**src/rtl/mips_cpu_pkg.sv**
```systemverilog
// Shared types for the MIPS CPU pipeline: operand-forward selects, divide
// sequencer states, ALU classification and pipeline stage indices.
package mips_cpu_pkg;

    localparam int unsigned DIVCNT_W = 8;

    localparam int unsigned STG_PC     = 0;
    localparam int unsigned STG_IF_ID  = 1;
    localparam int unsigned STG_ID_EXE = 2;
    localparam int unsigned STG_EXE_MEM = 3;
    localparam int unsigned STG_MEM_WB = 4;

    typedef enum logic [1:0] {
        FWD_RF  = 2'd0,
        FWD_EXE = 2'd1,
        FWD_MEM = 2'd2,
        FWD_WB  = 2'd3
    } fwd_sel_enum;

    typedef enum logic [1:0] {
        DIV_IDLE = 2'd0,
        DIV_RUN  = 2'd1,
        DIV_DONE = 2'd2
    } div_state_enum;

    typedef enum logic [2:0] {
        ALU_ARITH  = 3'd0,
        ALU_LOGIC  = 3'd1,
        ALU_SHIFT  = 3'd2,
        ALU_MOVE   = 3'd3,
        ALU_MULDIV = 3'd4,
        ALU_JUMP   = 3'd5
    } alutype_enum;

    typedef enum logic [3:0] {
        ALUOP_ADD  = 4'd0,
        ALUOP_SUB  = 4'd1,
        ALUOP_AND  = 4'd2,
        ALUOP_OR   = 4'd3,
        ALUOP_XOR  = 4'd4,
        ALUOP_NOR  = 4'd5,
        ALUOP_SLT  = 4'd6,
        ALUOP_SLL  = 4'd7,
        ALUOP_SRL  = 4'd8,
        ALUOP_SRA  = 4'd9,
        ALUOP_MULT = 4'd10,
        ALUOP_DIV  = 4'd11,
        ALUOP_LUI  = 4'd12
    } aluop_enum;

endpackage

```
**src/rtl/pipe_ctrl_div_sequencer.sv**
```systemverilog
// Multi-cycle divide sequencer: IDLE -> RUN for DIV_CYCLES cycles -> one-cycle DONE.
module div_sequencer
    import mips_cpu_pkg::*;
#(
    parameter int unsigned DIV_CYCLES = 32
) (
    input  logic                clk,
    input  logic                rst_n,
    input  logic                div_start,
    output logic                div_busy,
    output logic                div_done,
    output logic [DIVCNT_W-1:0] divcnt
);

    div_state_enum       state_q, state_d;
    logic [DIVCNT_W-1:0] divcnt_q, divcnt_d;

    always_ff @(posedge clk or negedge rst_n) begin
        if (!rst_n) begin
            state_q  <= DIV_IDLE;
            divcnt_q <= '0;
        end else begin
            state_q  <= state_d;
            divcnt_q <= divcnt_d;
        end
    end

    always_comb begin
        state_d  = state_q;
        divcnt_d = divcnt_q;
        unique case (state_q)
            DIV_IDLE: begin
                if (div_start) begin
                    state_d  = DIV_RUN;
                    divcnt_d = DIVCNT_W'(DIV_CYCLES - 1);
                end
            end
            DIV_RUN: begin
                if (divcnt_q == '0) begin
                    state_d = DIV_DONE;
                end else begin
                    divcnt_d = divcnt_q - 1'b1;
                end
            end
            DIV_DONE: state_d = DIV_IDLE;
            default:  state_d = DIV_IDLE;
        endcase
    end

    // Busy is asserted in the start cycle itself so the pipeline freezes immediately.
    always_comb begin
        div_busy = (state_q == DIV_RUN) || ((state_q == DIV_IDLE) && div_start);
        div_done = (state_q == DIV_DONE);
    end

    assign divcnt = divcnt_q;

endmodule

```
**src/rtl/pipe_ctrl.sv**
```systemverilog
// Pipeline hazard control: divide freeze, load-use interlock, branch flush
// and operand forwarding selects for the two ID-stage sources.
module pipe_ctrl
    import mips_cpu_pkg::*;
#(
    parameter int unsigned NSTAGE     = 5,
    parameter int unsigned RFAW       = 5,
    parameter int unsigned DIV_CYCLES = 32,
    parameter int unsigned DELAY_SLOT = 1
) (
    input  logic              cpu_clk_50M,
    input  logic              cpu_rst_n,
    input  logic              rfre1,
    input  logic              rfre2,
    input  logic [RFAW-1:0]   rfra1,
    input  logic [RFAW-1:0]   rfra2,
    input  logic              exe_rfwe,
    input  logic              exe_dm2rf,
    input  logic [RFAW-1:0]   exe_rfwa,
    input  logic              mem_rfwe,
    input  logic [RFAW-1:0]   mem_rfwa,
    input  logic              wb_rfwe,
    input  logic [RFAW-1:0]   wb_rfwa,
    input  logic              div_start,
    input  logic              branch_taken,
    output logic [NSTAGE-1:0] stall,
    output logic [NSTAGE-1:0] flush,
    output fwd_sel_enum       fwd_sel1,
    output fwd_sel_enum       fwd_sel2,
    output logic              div_busy,
    output logic              div_done
);

    logic [DIVCNT_W-1:0] divcnt_w;
    logic                load_use;

    div_sequencer #(
        .DIV_CYCLES (DIV_CYCLES)
    ) u_div_seq (
        .clk       (cpu_clk_50M),
        .rst_n     (cpu_rst_n),
        .div_start (div_start),
        .div_busy  (div_busy),
        .div_done  (div_done),
        .divcnt    (divcnt_w)
    );

    a_divcnt_range: assert property (@(posedge cpu_clk_50M) disable iff (!cpu_rst_n)
        divcnt_w < DIVCNT_W'(DIV_CYCLES));

    always_comb begin
        load_use = exe_rfwe && exe_dm2rf && (exe_rfwa != '0) &&
                   ((rfre1 && (rfra1 == exe_rfwa)) || (rfre2 && (rfra2 == exe_rfwa)));
    end

    // Priority: divide freeze masks the load-use interlock, which masks the branch flush.
    always_comb begin
        stall = '0;
        flush = '0;
        if (div_busy) begin
            stall[STG_EXE_MEM:STG_PC] = '1;
            flush[STG_MEM_WB]         = 1'b1;
        end else if (load_use) begin
            stall[STG_IF_ID:STG_PC] = '1;
            flush[STG_ID_EXE]       = 1'b1;
        end else if (branch_taken && (DELAY_SLOT == 0)) begin
            flush[STG_IF_ID] = 1'b1;
        end
    end

    function automatic fwd_sel_enum fwd_pick(
        input logic            re,
        input logic [RFAW-1:0] ra,
        input logic            x_we,
        input logic            x_ld,
        input logic [RFAW-1:0] x_wa,
        input logic            m_we,
        input logic [RFAW-1:0] m_wa,
        input logic            w_we,
        input logic [RFAW-1:0] w_wa
    );
        fwd_pick = FWD_RF;
        if (re && (ra != '0)) begin
            if (x_we && !x_ld && (x_wa == ra)) begin
                fwd_pick = FWD_EXE;
            end else if (m_we && (m_wa == ra)) begin
                fwd_pick = FWD_MEM;
            end else if (w_we && (w_wa == ra)) begin
                fwd_pick = FWD_WB;
            end
        end
    endfunction

    always_comb begin
        fwd_sel1 = fwd_pick(rfre1, rfra1, exe_rfwe, exe_dm2rf, exe_rfwa,
                            mem_rfwe, mem_rfwa, wb_rfwe, wb_rfwa);
        fwd_sel2 = fwd_pick(rfre2, rfra2, exe_rfwe, exe_dm2rf, exe_rfwa,
                            mem_rfwe, mem_rfwa, wb_rfwe, wb_rfwa);
    end

endmodule

```
**config.mk**
```make
export PLATFORM = asap7
export DESIGN_NAME = pipe_ctrl
export DESIGN_NICKNAME = d
export VERILOG_FILES = /design/src/rtl/mips_cpu_pkg.sv /design/src/rtl/pipe_ctrl_div_sequencer.sv /design/src/rtl/pipe_ctrl.sv
export SDC_FILE = /design/constraint.sdc
export NUM_CORES = 1
export LEC_CHECK = 0
export ABC_AREA = 1
export BUFFER_PORTS_ARGS = -buffer_cell BUFx2_ASAP7_75t_R
export CORE_MARGIN = 1
export CORE_UTILIZATION = 50
export CORNER = BC
export CTS_CLUSTER_DIAMETER = 50
export DETAILED_ROUTE_END_ITERATION = 10
export PLACE_DENSITY = 0.79
export SLEW_MARGIN = 5
export SYNTH_ARGS = -nofsm -noshare
export SYNTH_HDL_FRONTEND = slang
export SYNTH_SLANG_ARGS = --single-unit
export TNS_END_PERCENT = 20
```
**constraint.sdc**
```tcl
# times in ps, capacitances in fF
create_clock -name cpu_clk_50M -period 260 [get_ports cpu_clk_50M]
set_input_delay 52 -clock cpu_clk_50M [delete_from_list [all_inputs] [get_ports cpu_clk_50M]]
set_output_delay 52 -clock cpu_clk_50M [all_outputs]
set_load 10 [all_outputs]
```
# ---- After elaboration in Yosys (flattened, before gate mapping)
# Index checks and enable logic that the tools add are counted.
dict set report word_totals {
  output_inout_bits 16
  register_bits 10
  inputBits 35
  wordCells 62
}
dict set report classes {
  n_addsub 1
  muxes 20
  reduce_logical 26
  eq_ne 13
}
# cell count
set op_table {}
lappend op_table {{$eq 5x5->1} 8}
lappend op_table {{$mux 2} 13}
lappend op_table {{$mux 8} 2}
lappend op_table {{$pmux 8 s2} 1}
lappend op_table {{$logic_and 1x1->1} 15}
lappend op_table {{$reduce_bool 5->1} 3}
lappend op_table {{$logic_not 8->1} 1}
lappend op_table {{$sub 8x1->8 const B} 1}
lappend op_table {{$ne 2x2->1 const B} 2}
lappend op_table {{$pmux 2 s2} 1}
lappend op_table {{$mux 1} 3}
lappend op_table {{$reduce_and 3->1} 1}
lappend op_table {{$eq 2x1->1 const B} 1}
lappend op_table {{$eq 2x2->1 const B} 1}
lappend op_table {{$logic_not 2->1} 1}
lappend op_table {{$logic_or 1x1->1} 2}
lappend op_table {{$ne 2x1->1 const B} 1}
lappend op_table {{$reduce_and 2->1} 1}
lappend op_table {{$reduce_bool 2->1} 1}
lappend op_table {{$logic_not 1->1} 1}

# ---- Depth between registers and ports, before layout
# Gate-level depths: netlist of run 1.
dict set report logic_depth {
  ltp_word 6
  mapped_depth 7
}

# ---- By module
# A second synthesis of run 1 with hierarchy kept.
dict set report hier_totals {
  hier_cells 175
  area_unflattened_um2 20.820
}
# module cells_per_inst instances seq_area_each_um2 area_each_um2
set by_module_without_submodules {}
lappend by_module_without_submodules {pipe_ctrl 104 1 0.000 11.197}
lappend by_module_without_submodules {div_sequencer 71 1 3.791 9.623}

# ---- Worst setup path after synthesis of run 1
# No wires, ideal clock.
dict set report synth_path {
  kind {in2out}
  startpoint {input port rfra2[4]}
  endpoint {output port stall[1]}
  arrival_time_ps 195.4
  setup_slack_ps 12.6
  stages 6
  cell_sequence {XNOR2x2 AND3x1 AND3x1 OAI21x1 NAND2x1 BUFx2}
}
dict set report synth_between {
  elab_chain_cells 6
}
# item line
set synth_rtl {}
lappend synth_rtl {{start, declared} pipe_ctrl.sv:16} ;# input logic [RFAW-1:0] rfra2,
lappend synth_rtl {{$eq 5x5->1} pipe_ctrl.sv:53} ;# ((rfre1 && (rfra1 == exe_rfwa)) || (rfre2 && (rfra2 == exe_rfwa)));
lappend synth_rtl {{$logic_and 1x1->1} pipe_ctrl.sv:53}
lappend synth_rtl {{$logic_or 1x1->1} pipe_ctrl.sv:53}
lappend synth_rtl {{$logic_and 1x1->1} pipe_ctrl.sv:52} ;# load_use = exe_rfwe && exe_dm2rf && (exe_rfwa != '0) &&
lappend synth_rtl {{$mux 2} pipe_ctrl.sv:63} ;# end else if (load_use) begin
lappend synth_rtl {{$mux 2} pipe_ctrl.sv:60} ;# if (div_busy) begin
lappend synth_rtl {{end, declared} pipe_ctrl.sv:26} ;# output logic [NSTAGE-1:0] stall,
# Every way passes these cells.

# ---- Final worst setup path of run 1
# Ends and elaborated chain as after synthesis.

==> results of run 1 <==
cells by family (layout without fill, tap and decap cells):
kind of cell,Yosys count,after routing,synth area share
AND/OR/NAND/NOR,65,65,0.335
XOR/XNOR,29,29,0.238
buffers and inverters,27,67,0.0791
AO/OA/AOI/OAI,26,26,0.149
flip-flops,10,10,0.194
other,2,14,0.00448
final cells by class:
cell class / count / area, um2
fill: 203 / 12.6
tap: 44 / 1.28
sequential: 10 / 3.79
inverter: 18 / 0.816
clock buffer: 4 / 0.394
tie: 14 / 0.612
multi-input combinational: 120 / 14.1
timing repair buffer: 45 / 3.28
metrics by stage:
| stage | std cells | area (um2) | hold slack (ps) | utilization | total power [W] |
|---|---|---|---|---|---|
| after floorplan | 171 | 20.1 | 35.1 | - | 0.000388 |
| after global placement | 251 | 23.9 | 44.6 | 0.648 | 0.000420 |
| after detailed placement | 251 | 23.9 | 46.7 | 0.648 | 0.000426 |
| after CTS | 255 | 24.3 | 19.9 | 0.658 | 0.000480 |
| after global routing | 255 | 24.3 | 19.3 | 0.658 | 0.000494 |
| final | 255 | 24.3 | 20.1 | 0.658 | 0.000478 |
per-layer routing:
metal,part of all wire,wire (um),up-vias,global-route usage
M3,0.46,177,96,0.143
M6,0,0,0,0
M1,-,-,595,-
M5,0.093,36,0,0.0367
M7,0,0,-,0
M4,0.11,42,34,0.0362
M2,0.34,130,732,0.138
Yosys cell counts:
master       instances
NAND2x1             13
BUFx6f               1
INVx1               16
AND2x2               9
AND4x1               3
AND3x1              10
XOR2x2              10
OR2x2                1
OR5x1                2
TIEHIx1              1
OR4x1                1
NOR3x1               1
NAND2x2              2
NAND3x1              6
NOR2x1              15
NOR2x2               2
AO21x1               1
AOI21x1             12
XNOR2x2             19
INVx2                2
OA21x2               6
OA211x2              1
DFFASRHQNx1         10
OAI21x1              6
TIELOx1              1
BUFx2                8
sequential cells by signal, indices dropped and copies added, names as in the netlist:
| register | count |
|---|---|
| u_div_seq.state_q | 2 |
| u_div_seq.divcnt | 8 |
power by group through the flow:
stage / Clock [W] / Combinational (W) / Sequential, W
floorplan: 0 / 0.000262 / 0.000126
global placement: 0 / 0.000292 / 0.000128
detailed placement: 0 / 0.000297 / 0.000129
CTS: 0.0000545 / 0.000297 / 0.000128
global route: 0.0000567 / 0.000307 / 0.000130
finish: 0.0000538 / 0.000296 / 0.000128
worst paths after layout:
kind                                        endpoint  slack [ps]  depth (start not counted)
worst max-delay path                        stall[1]          22                          7
worst min-delay path             u_div_seq.divcnt[0]          20                          1
worst max register to register   u_div_seq.divcnt[3]          60                          7
worst min register to register   u_div_seq.divcnt[3]          46                          1
max in group asynchronous       u_div_seq.state_q[1]         228                          1
min in group cpu_clk_50M         u_div_seq.divcnt[3]          46                          1
==> flow_metrics.py, run 1 <==
metrics = {
    "logic_synthesis": {
        "ys.warnings.count": 1,
        "synth.lib_cells_used.distinct": 26,
        "ys_ff_latch": 10,
        "syn-mean-instance-area_um2": 0.123,
        "yosysSeqAreaShare": 0.194,
        "synth_top_cells_by_area": "DFFASRHQNx1, XNOR2x2, XOR2x2",
        "syn_area_um2": 19.5,
        "most_area_hungry_cell_type_in_the_yosys_netlist": "DFFASRHQNx1",
        "synthesis.instances": 159,
        "fraction_of_post_synthesis_cell_area_in_the_top_cell_type_by_area": 0.194,
    },
    "global_route": {
        "grt.total_usage": 0.0719,
        "grt_max_degree": 11,
        "number_of_global_route_vias_before_repair": 1467,
        "grt_first_pass_wirelength_um": 620,
        "globalRouteOverflowTotal": 0,
    },
    "power": {
        "vdd_drop_max_mv": 4.91,
        "power.share.clock": 0.112,
        "power.switching_w": 0.000237,
        "sw_frac_of_total": 0.495,
        "p_leak_nw": 15.3,
        "power.internal_w": 0.000241,
        "power_density_nw_per_um2": 19700,
        "pwr-share-comb": 0.620,
        "seq_power_share": 0.267,
    },
    "clock_network": {
        "cts_resized": 0,
        "postCtsHoldBufs": 0,
        "cts.sinks": 10,
        "clockRootBuffer": "BUFx2",
        "tritoncts_clock_tree": "done",
        "worstSkewPairLatency_ps": 30,
        "clk_transition_reported_paths_ps": 15,
        "cts-buffers-inserted": 3,
        "buffer_count_from_post_cts_setup_fixing": 0,
        "clock_tree.buffer_depth": 2,
        "clock_tree.htree_level_count": 1,
    },
    "final_layout": {
        "leading_cell_type_in_the_layout_fill_and_taps_excluded": "BUFx2",
        "antenna_cells_inserted": 0,
        "layout-area-overhead-vs-synth_pct": 24.3,
        "design.final.nets": 247,
        "fraction_of_layout_cells_with_a_size_suffix_above_1": 0.479,
        "final_cell_mix": "BUFx2, XNOR2x2, INVx1",
    },
    "die": {
        "initial_core_util": 0.530,
        "placeableCoreArea_um2": 36.9,
        "chipWidth_um": 8.25,
        "top_level_pins": 51,
        "rows": 22,
        "floorplan.die_area_um2": 68.1,
        "fp.dieH_um": 8.25,
    },
    "route": {
        "totalWireLength_um": 387,
        "drc_errors": 0,
        "ant_nets": 0,
        "routed_wire_length_per_instance_um": 1.52,
        "drtIter0Drc": 11,
        "vias": 1457,
        "firstDrtPassIters": 4,
        "avgViaCountPerCell": 5.71,
    },
    "sta": {
        "finalSetupTns_ps": 0,
        "max_freq_mhz": 4210,
        "fin_skew_ps": 1.97,
        "finalSetupViolations": 0,
        "postLayoutSetupSlackWorst_ps": 22.3,
        "setup_repair_after_global_routing_missed_its_margin": "false",
        "final-max-slew-violation-count": 0,
        "worst-slew-pin-transition_ps": 59.1,
        "min_period_over_period": 0.914,
        "hold_viol": 0,
        "timing.max_slew.rel_slack": 0.815,
        "period_minus_slack_ps": 238,
    },
    "placement": {
        "dp.final_hpwl_um": 345,
        "detailedPlace.worstSlack_ps": 22.1,
        "final_estimated_routing_congestion_in_global_placement": 0.534,
        "buffer_ports.inserted": 45,
    },
    "worst_hold_path": {
        "min-delay-path-class": "primary input to async pin",
    },
    "setup_path": {
        "setup.worst_path.end_class": "output pin",
        "cpMaxStageDelayCell": "BUFx2",
        "timing.critical_path.from_type": "primary input",
        "critical_path_peak_fanout": 4,
        "startpoint_of_the_most_critical_setup_path": "rfra2[4]",
        "required_ps": 208,
        "critPathBufInv": 2,
        "r2r-start": "u_div_seq.divcnt[1]",
        "max_stage_delay_ps": 27,
        "path_cells": "BUFx2, XNOR2x2, AND3x1, AND3x1, OAI21x1, NAND2x1, BUFx2",
        "largest_delay_share_family_worst_path": "simple AND/OR/NAND/NOR gates",
        "critPathArrivalTime_ps": 186,
        "timing_worst_setup_path_type": "primary input to output pin",
    },
    "job": {
        "cap_viol_max_count": 0,
    },
    "outcome": {
        "status": "finished clean",
    },
}
Power figures use the tool's default switching activity.
==> run 2: changes to the inputs <==
- CELL_PAD_IN_SITES_DETAIL_PLACEMENT: not set -> 0
- CELL_PAD_IN_SITES_GLOBAL_PLACEMENT: not set -> 1
- CORE_UTILIZATION: 50 -> 39
- PLACE_DENSITY: 0.79 -> not set
- PLACE_DENSITY_LB_ADDON: not set -> 0.1
==> run 2 against run 1 <==
Against the previous run: clock power is 37% lower; via count increased by 0.41%; clock skew down 0.58 ps; combinational power about the same; largest power group unchanged; count of clock-buffer cells in the layout fell by 1; wire length up 1.6%; global-route usage is 1.2 points lower; cell count grew 2.0%; core utilization fell by 15 points.
==> flow_metrics.py, run 2 (synthesis gave the netlist of run 1 again) <==
metrics = {
    "sta": {
        "finalSetupViolations": 0,
        "final-max-slew-violation-count": 0,
        "period_minus_slack_ps": 237,
        "finalSetupTns_ps": 0,
        "worst-slew-pin-transition_ps": 58.9,
        "min_period_over_period": 0.911,
        "max_freq_mhz": 4220,
        "fin_skew_ps": 1.39,
        "setup_repair_after_global_routing_missed_its_margin": "false",
        "timing.max_slew.rel_slack": 0.816,
        "hold_viol": 0,
    },
    "setup_path": {
        "critPathArrivalTime_ps": 185,
        "worst-r2r-setup-slack_ps": 63,
        "required_ps": 208,
        "timing.critical_path.from_type": "primary input",
        "setup.worst_path.end_class": "output pin",
        "critical_path_peak_fanout": 4,
        "timing_worst_setup_path_type": "primary input to output pin",
    },
    "global_route": {
        "grt.total_usage": 0.0604,
        "globalRouteOverflowTotal": 0,
        "grt_max_degree": 11,
        "number_of_global_route_vias_before_repair": 1445,
        "grt_first_pass_wirelength_um": 616,
    },
    "final_layout": {
        "post_layout_nonfiller_instances": 260,
        "fraction_of_layout_cells_with_a_size_suffix_above_1": 0.476,
        "finalCoreUtilization": 0.513,
        "leading_cell_type_in_the_layout_fill_and_taps_excluded": "BUFx2",
        "largest_register_ff_count": 8,
        "final_cell_mix": "BUFx2, XNOR2x2, INVx1",
        "design.final.nets": 247,
        "antenna_cells_inserted": 0,
        "layout-area-overhead-vs-synth_pct": 24.3,
    },
    "route": {
        "vias": 1463,
        "firstDrtPassIters": 2,
        "avgViaCountPerCell": 5.63,
        "drc_errors": 0,
        "drtIter0Drc": 2,
        "ant_nets": 0,
        "routed_wire_length_per_instance_um": 1.51,
        "totalWireLength_um": 393,
    },
    "power": {
        "vdd_drop_max_mv": 3.52,
        "power_density_nw_per_um2": 18800,
        "post-layout-total-power_w": 0.000457,
        "p_leak_nw": 15.2,
    },
    "worst_hold_path": {
        "min-delay-path-class": "primary input to async pin",
    },
    "die": {
        "top_level_pins": 51,
        "rows": 25,
        "chipWidth_um": 9.08,
        "floorplan.die_area_um2": 82.4,
        "initial_core_util": 0.412,
        "fp.dieH_um": 9.08,
        "placeableCoreArea_um2": 47.4,
    },
    "clock_network": {
        "clk_transition_reported_paths_ps": 13,
        "clockRootBuffer": "BUFx2",
        "worstSkewPairLatency_ps": 29,
        "cts.sinks": 10,
        "postCtsHoldBufs": 0,
        "clock_tree.htree_level_count": 1,
        "clock_tree.buffer_depth": 2,
        "tritoncts_clock_tree": "done",
        "cts-buffers-inserted": 3,
        "cts_resized": 0,
        "buffer_count_from_post_cts_setup_fixing": 0,
    },
    "placement": {
        "final_estimated_routing_congestion_in_global_placement": 0.525,
        "dp.final_hpwl_um": 349,
        "buffer_ports.inserted": 45,
        "placed_cells_incl_taps": 257,
    },
    "outcome": {
        "status": "finished clean",
    },
    "job": {
        "cap_viol_max_count": 0,
    },
}
## run 2: critical path, stage by stage
cell	delay, ps
BUFx2	15
XNOR2x2	22
AND3x1	23
AND3x1	21
OAI21x1	11
NAND2x1	11
BUFx2	27
## run 2: cell type report
class	count	area [um2]
multi-input cells	120	14.1
well taps	50	1.46
tie cells	14	0.612
fillers	267	23.1
flip-flops and latches	10	3.79
repair buffers	45	3.28
inverters	18	0.816
clock buffers	3	0.219
## run 2: routing by layer
layer  global-route usage  up-vias  wire length [um]
M7                      0        -                 0
M6                      0        0                 0
M5                 0.0233        0                37
M4                 0.0310       26                43
M3                  0.110       87               165
M2                  0.132      756               148
M1                      -      594                 -
## run 2: worst paths after layout
| kind | start | to | depth (start not counted) |
|---|---|---|---|
| setup / recovery | rfra2[4] | stall[0] | 7 |
| hold / removal | cpu_rst_n | u_div_seq.divcnt[0] | 1 |
| setup reg to reg | u_div_seq.divcnt[1] | u_div_seq.divcnt[1] | 7 |
| hold reg to reg | u_div_seq.divcnt[3] | u_div_seq.divcnt[3] | 1 |
| max in group asynchronous | cpu_rst_n | u_div_seq.divcnt[4] | 1 |
| min in group cpu_clk_50M | u_div_seq.divcnt[3] | u_div_seq.divcnt[3] | 1 |
## run 2: report_power, final
part / switching [W] / internal [W]
Clock: 0.0000185 / 0.0000155
Combinational: 0.000176 / 0.000119
Sequential: 0.0000380 / 0.0000894
Total: 0.000233 / 0.000224
## run 2: metrics by stage
stage | worst slack [ps] | cell area (um2) | hold slack [ps]
finish | 23.1 | 24.3 | 22.0
global route | 18.6 | 24.3 | 21.6
CTS | 22.7 | 24.3 | 22.1
detailed placement | 22.7 | 24.1 | 45.4
global placement | 23.8 | 24.1 | 44.7
floorplan | 12.6 | 20.1 | 35.1
==> run 3: changes to the inputs <==
--- a/config.mk
+++ b/config.mk
@@ -7,4 +7,5 @@
 export LEC_CHECK = 0
 export ABC_AREA = 1
+export ABC_CLOCK_PERIOD_IN_PS = 260
 export BUFFER_PORTS_ARGS = -buffer_cell BUFx2_ASAP7_75t_R
 export CELL_PAD_IN_SITES_DETAIL_PLACEMENT = 0
@@ -15,4 +16,5 @@
 export CTS_CLUSTER_DIAMETER = 50
 export DETAILED_ROUTE_END_ITERATION = 10
+export MAX_ROUTING_LAYER = M5
 export PLACE_DENSITY_LB_ADDON = 0.1
 export SLEW_MARGIN = 5
==> constraint.sdc (replaced) <==
# times in ps, capacitances in fF
create_clock -name cpu_clk_50M -period 260 [get_ports cpu_clk_50M]
set_input_delay 13 -clock cpu_clk_50M [delete_from_list [all_inputs] [get_ports cpu_clk_50M]]
set_output_delay 13 -clock cpu_clk_50M [all_outputs]
set_load 10 [all_outputs]
==> run 3 against run 2 <==
Against the previous run: combinational power barely moved; maximum frequency rose by 20%; largest power group unchanged; cell count rose by 1.2%; critical path type is now flip-flop to flip-flop; clock power rose by 56%; critical endpoint is now u_div_seq.divcnt[1]; register-to-register slack barely moved.
==> flow_metrics.py, run 3 (synthesis gave the netlist of run 1 again) <==
metrics = {
    "setup_path": {
        "r2r_cells": 7,
        "timing.critical_path.from_type": "flip-flop",
        "critPathArrivalTime_ps": 214,
        "worst-r2r-setup-slack_ps": 62,
        "largest_delay_share_family_worst_path": "simple AND/OR/NAND/NOR gates",
        "timing_worst_setup_path_type": "flip-flop to flip-flop",
        "max_stage_delay_ps": 56,
        "setup.worst_path.end_class": "flip-flop",
        "r2r-start": "u_div_seq.divcnt[1]",
        "critical_path_peak_fanout": 5,
        "critPathBufInv": 0,
        "path_cells": "NAND2x2, NOR2x2, NAND3x1, NOR2x1, AOI21x1, NOR2x2, AOI21x1",
        "reg2reg_to": "u_div_seq.divcnt[1]",
        "required_ps": 276,
        "cpMaxStageDelayCell": "DFFASRHQNx1",
    },
    "power": {
        "seq_power_share": 0.268,
        "vdd_drop_max_mv": 3.61,
        "pwr-share-comb": 0.621,
        "power.internal_w": 0.000242,
        "sw_frac_of_total": 0.494,
        "power_density_nw_per_um2": 19400,
        "post-layout-total-power_w": 0.000478,
        "p_leak_nw": 15.4,
        "power.share.clock": 0.111,
        "power.switching_w": 0.000236,
    },
    "final_layout": {
        "antenna_cells_inserted": 0,
        "largest_register_ff_count": 8,
        "fraction_of_layout_cells_with_a_size_suffix_above_1": 0.484,
        "stdcell_area_um2": 24.6,
        "final_cell_mix": "BUFx2, XNOR2x2, INVx1",
        "leading_cell_type_in_the_layout_fill_and_taps_excluded": "BUFx2",
        "finalCoreUtilization": 0.519,
        "design.final.nets": 249,
        "layout-area-overhead-vs-synth_pct": 26.0,
    },
    "sta": {
        "min_period_over_period": 0.760,
        "final-max-slew-violation-count": 0,
        "max_freq_mhz": 5060,
        "fin_skew_ps": 2.27,
        "finalSetupViolations": 0,
        "setup_repair_after_global_routing_missed_its_margin": "false",
        "worst-slew-pin-transition_ps": 56.6,
        "period_minus_slack_ps": 198,
        "timing.max_slew.rel_slack": 0.823,
        "finalSetupTns_ps": 0,
        "hold_viol": 0,
    },
    "placement": {
        "final_estimated_routing_congestion_in_global_placement": 0.543,
        "placement.cell_area_um2": 24.1,
        "dp.final_hpwl_um": 358,
        "buffer_ports.inserted": 45,
    },
    "clock_network": {
        "clock_tree.htree_level_count": 1,
        "cts.sinks": 10,
        "cts-buffers-inserted": 3,
        "worstSkewPairLatency_ps": 30,
        "clockRootBuffer": "BUFx2",
        "clock_tree.buffer_depth": 2,
        "tritoncts_clock_tree": "done",
        "clk_transition_reported_paths_ps": 15,
    },
    "worst_hold_path": {
        "min-delay-path-class": "primary input to async pin",
    },
    "die": {
        "chipWidth_um": 9.08,
        "rows": 25,
        "floorplan.die_area_um2": 82.4,
        "placeableCoreArea_um2": 47.4,
        "initial_core_util": 0.412,
        "fp.dieH_um": 9.08,
        "top_level_pins": 51,
    },
    "route": {
        "drtIter0Drc": 16,
        "drc_errors": 0,
        "vias": 1492,
        "routed_wire_length_per_instance_um": 1.54,
        "ant_nets": 0,
        "firstDrtPassIters": 2,
        "totalWireLength_um": 406,
        "avgViaCountPerCell": 5.67,
    },
    "global_route": {
        "grt_max_degree": 11,
        "globalRouteOverflowTotal": 0,
        "number_of_global_route_vias_before_repair": 1440,
        "grt_first_pass_wirelength_um": 627,
        "grt.total_usage": 0.0801,
    },
    "outcome": {
        "status": "finished clean",
    },
    "job": {
        "cap_viol_max_count": 0,
    },
}
==> run 3: changes by cell type in the layout (fill, tap and decap cells not counted), sizes merged <==
cell and delta:
BUF +3
==> run 3: worst max path at each step <==
stage                          endpoint           startpoint  cells after the start  slack [ps]
CTS                 u_div_seq.divcnt[1]  u_div_seq.divcnt[1]                      7          62
floorplan           u_div_seq.divcnt[1]  u_div_seq.divcnt[1]                      7          75
global placement    u_div_seq.divcnt[2]  u_div_seq.divcnt[1]                      7          65
detailed placement  u_div_seq.divcnt[1]  u_div_seq.divcnt[1]                      7          64
finish              u_div_seq.divcnt[1]  u_div_seq.divcnt[1]                      7          62
global route        u_div_seq.divcnt[1]  u_div_seq.divcnt[1]                      7          55
==> run 3: area by class of cell <==
cell class	instances	area [um2]
clock buffers	4	0.394
fillers	266	22.8
multi-input cells	120	14.1
flip-flops and latches	10	3.79
inverters	18	0.816
repair buffers	47	3.43
well taps	50	1.46
tie cells	14	0.612
==> run 3: routing by layer <==
layer,vias to the layer above,track usage,routed length (um)
M1,599,-,-
M2,761,0.136,161
M3,94,0.113,173
M4,38,0.0264,35
M5,0,0.0260,35
M6,0,-,0
M7,-,-,0
==> run 3: through the flow <==
step           hold slack (ps)  worst slack [ps]  std cells
2_1_floorplan            -3.90              75.2        171
3_3_place_gp              17.8              64.6        257
3_5_place_dp              17.8              63.8        257
4_1_cts                   5.61              62.4        263
5_1_grt                   5.84              54.9        263
6_report                  5.56              62.5        263
==> run 3: power groups by stage <==
stage / logic, W / clock network (W) / registers [W]
after floorplan: 0.000262 / 0 / 0.000126
after global placement: 0.000294 / 0 / 0.000129
after detailed placement: 0.000297 / 0 / 0.000130
after CTS: 0.000298 / 0.0000545 / 0.000128
final: 0.000297 / 0.0000531 / 0.000128
after global routing: 0.000308 / 0.0000560 / 0.000130
==> run 3: worst reg2reg max path, delay by kind of cell (launching register included) <==
family,cells,stage delay [ps]
compound gates,2,37
flops,1,56
simple gates,5,92
==> run 3: what timing repair did <==
action,in CTS,in global routing
hold buffers,2,0
resized for setup,0,0
setup buffers,0,0
hold endpoints to repair,10,0
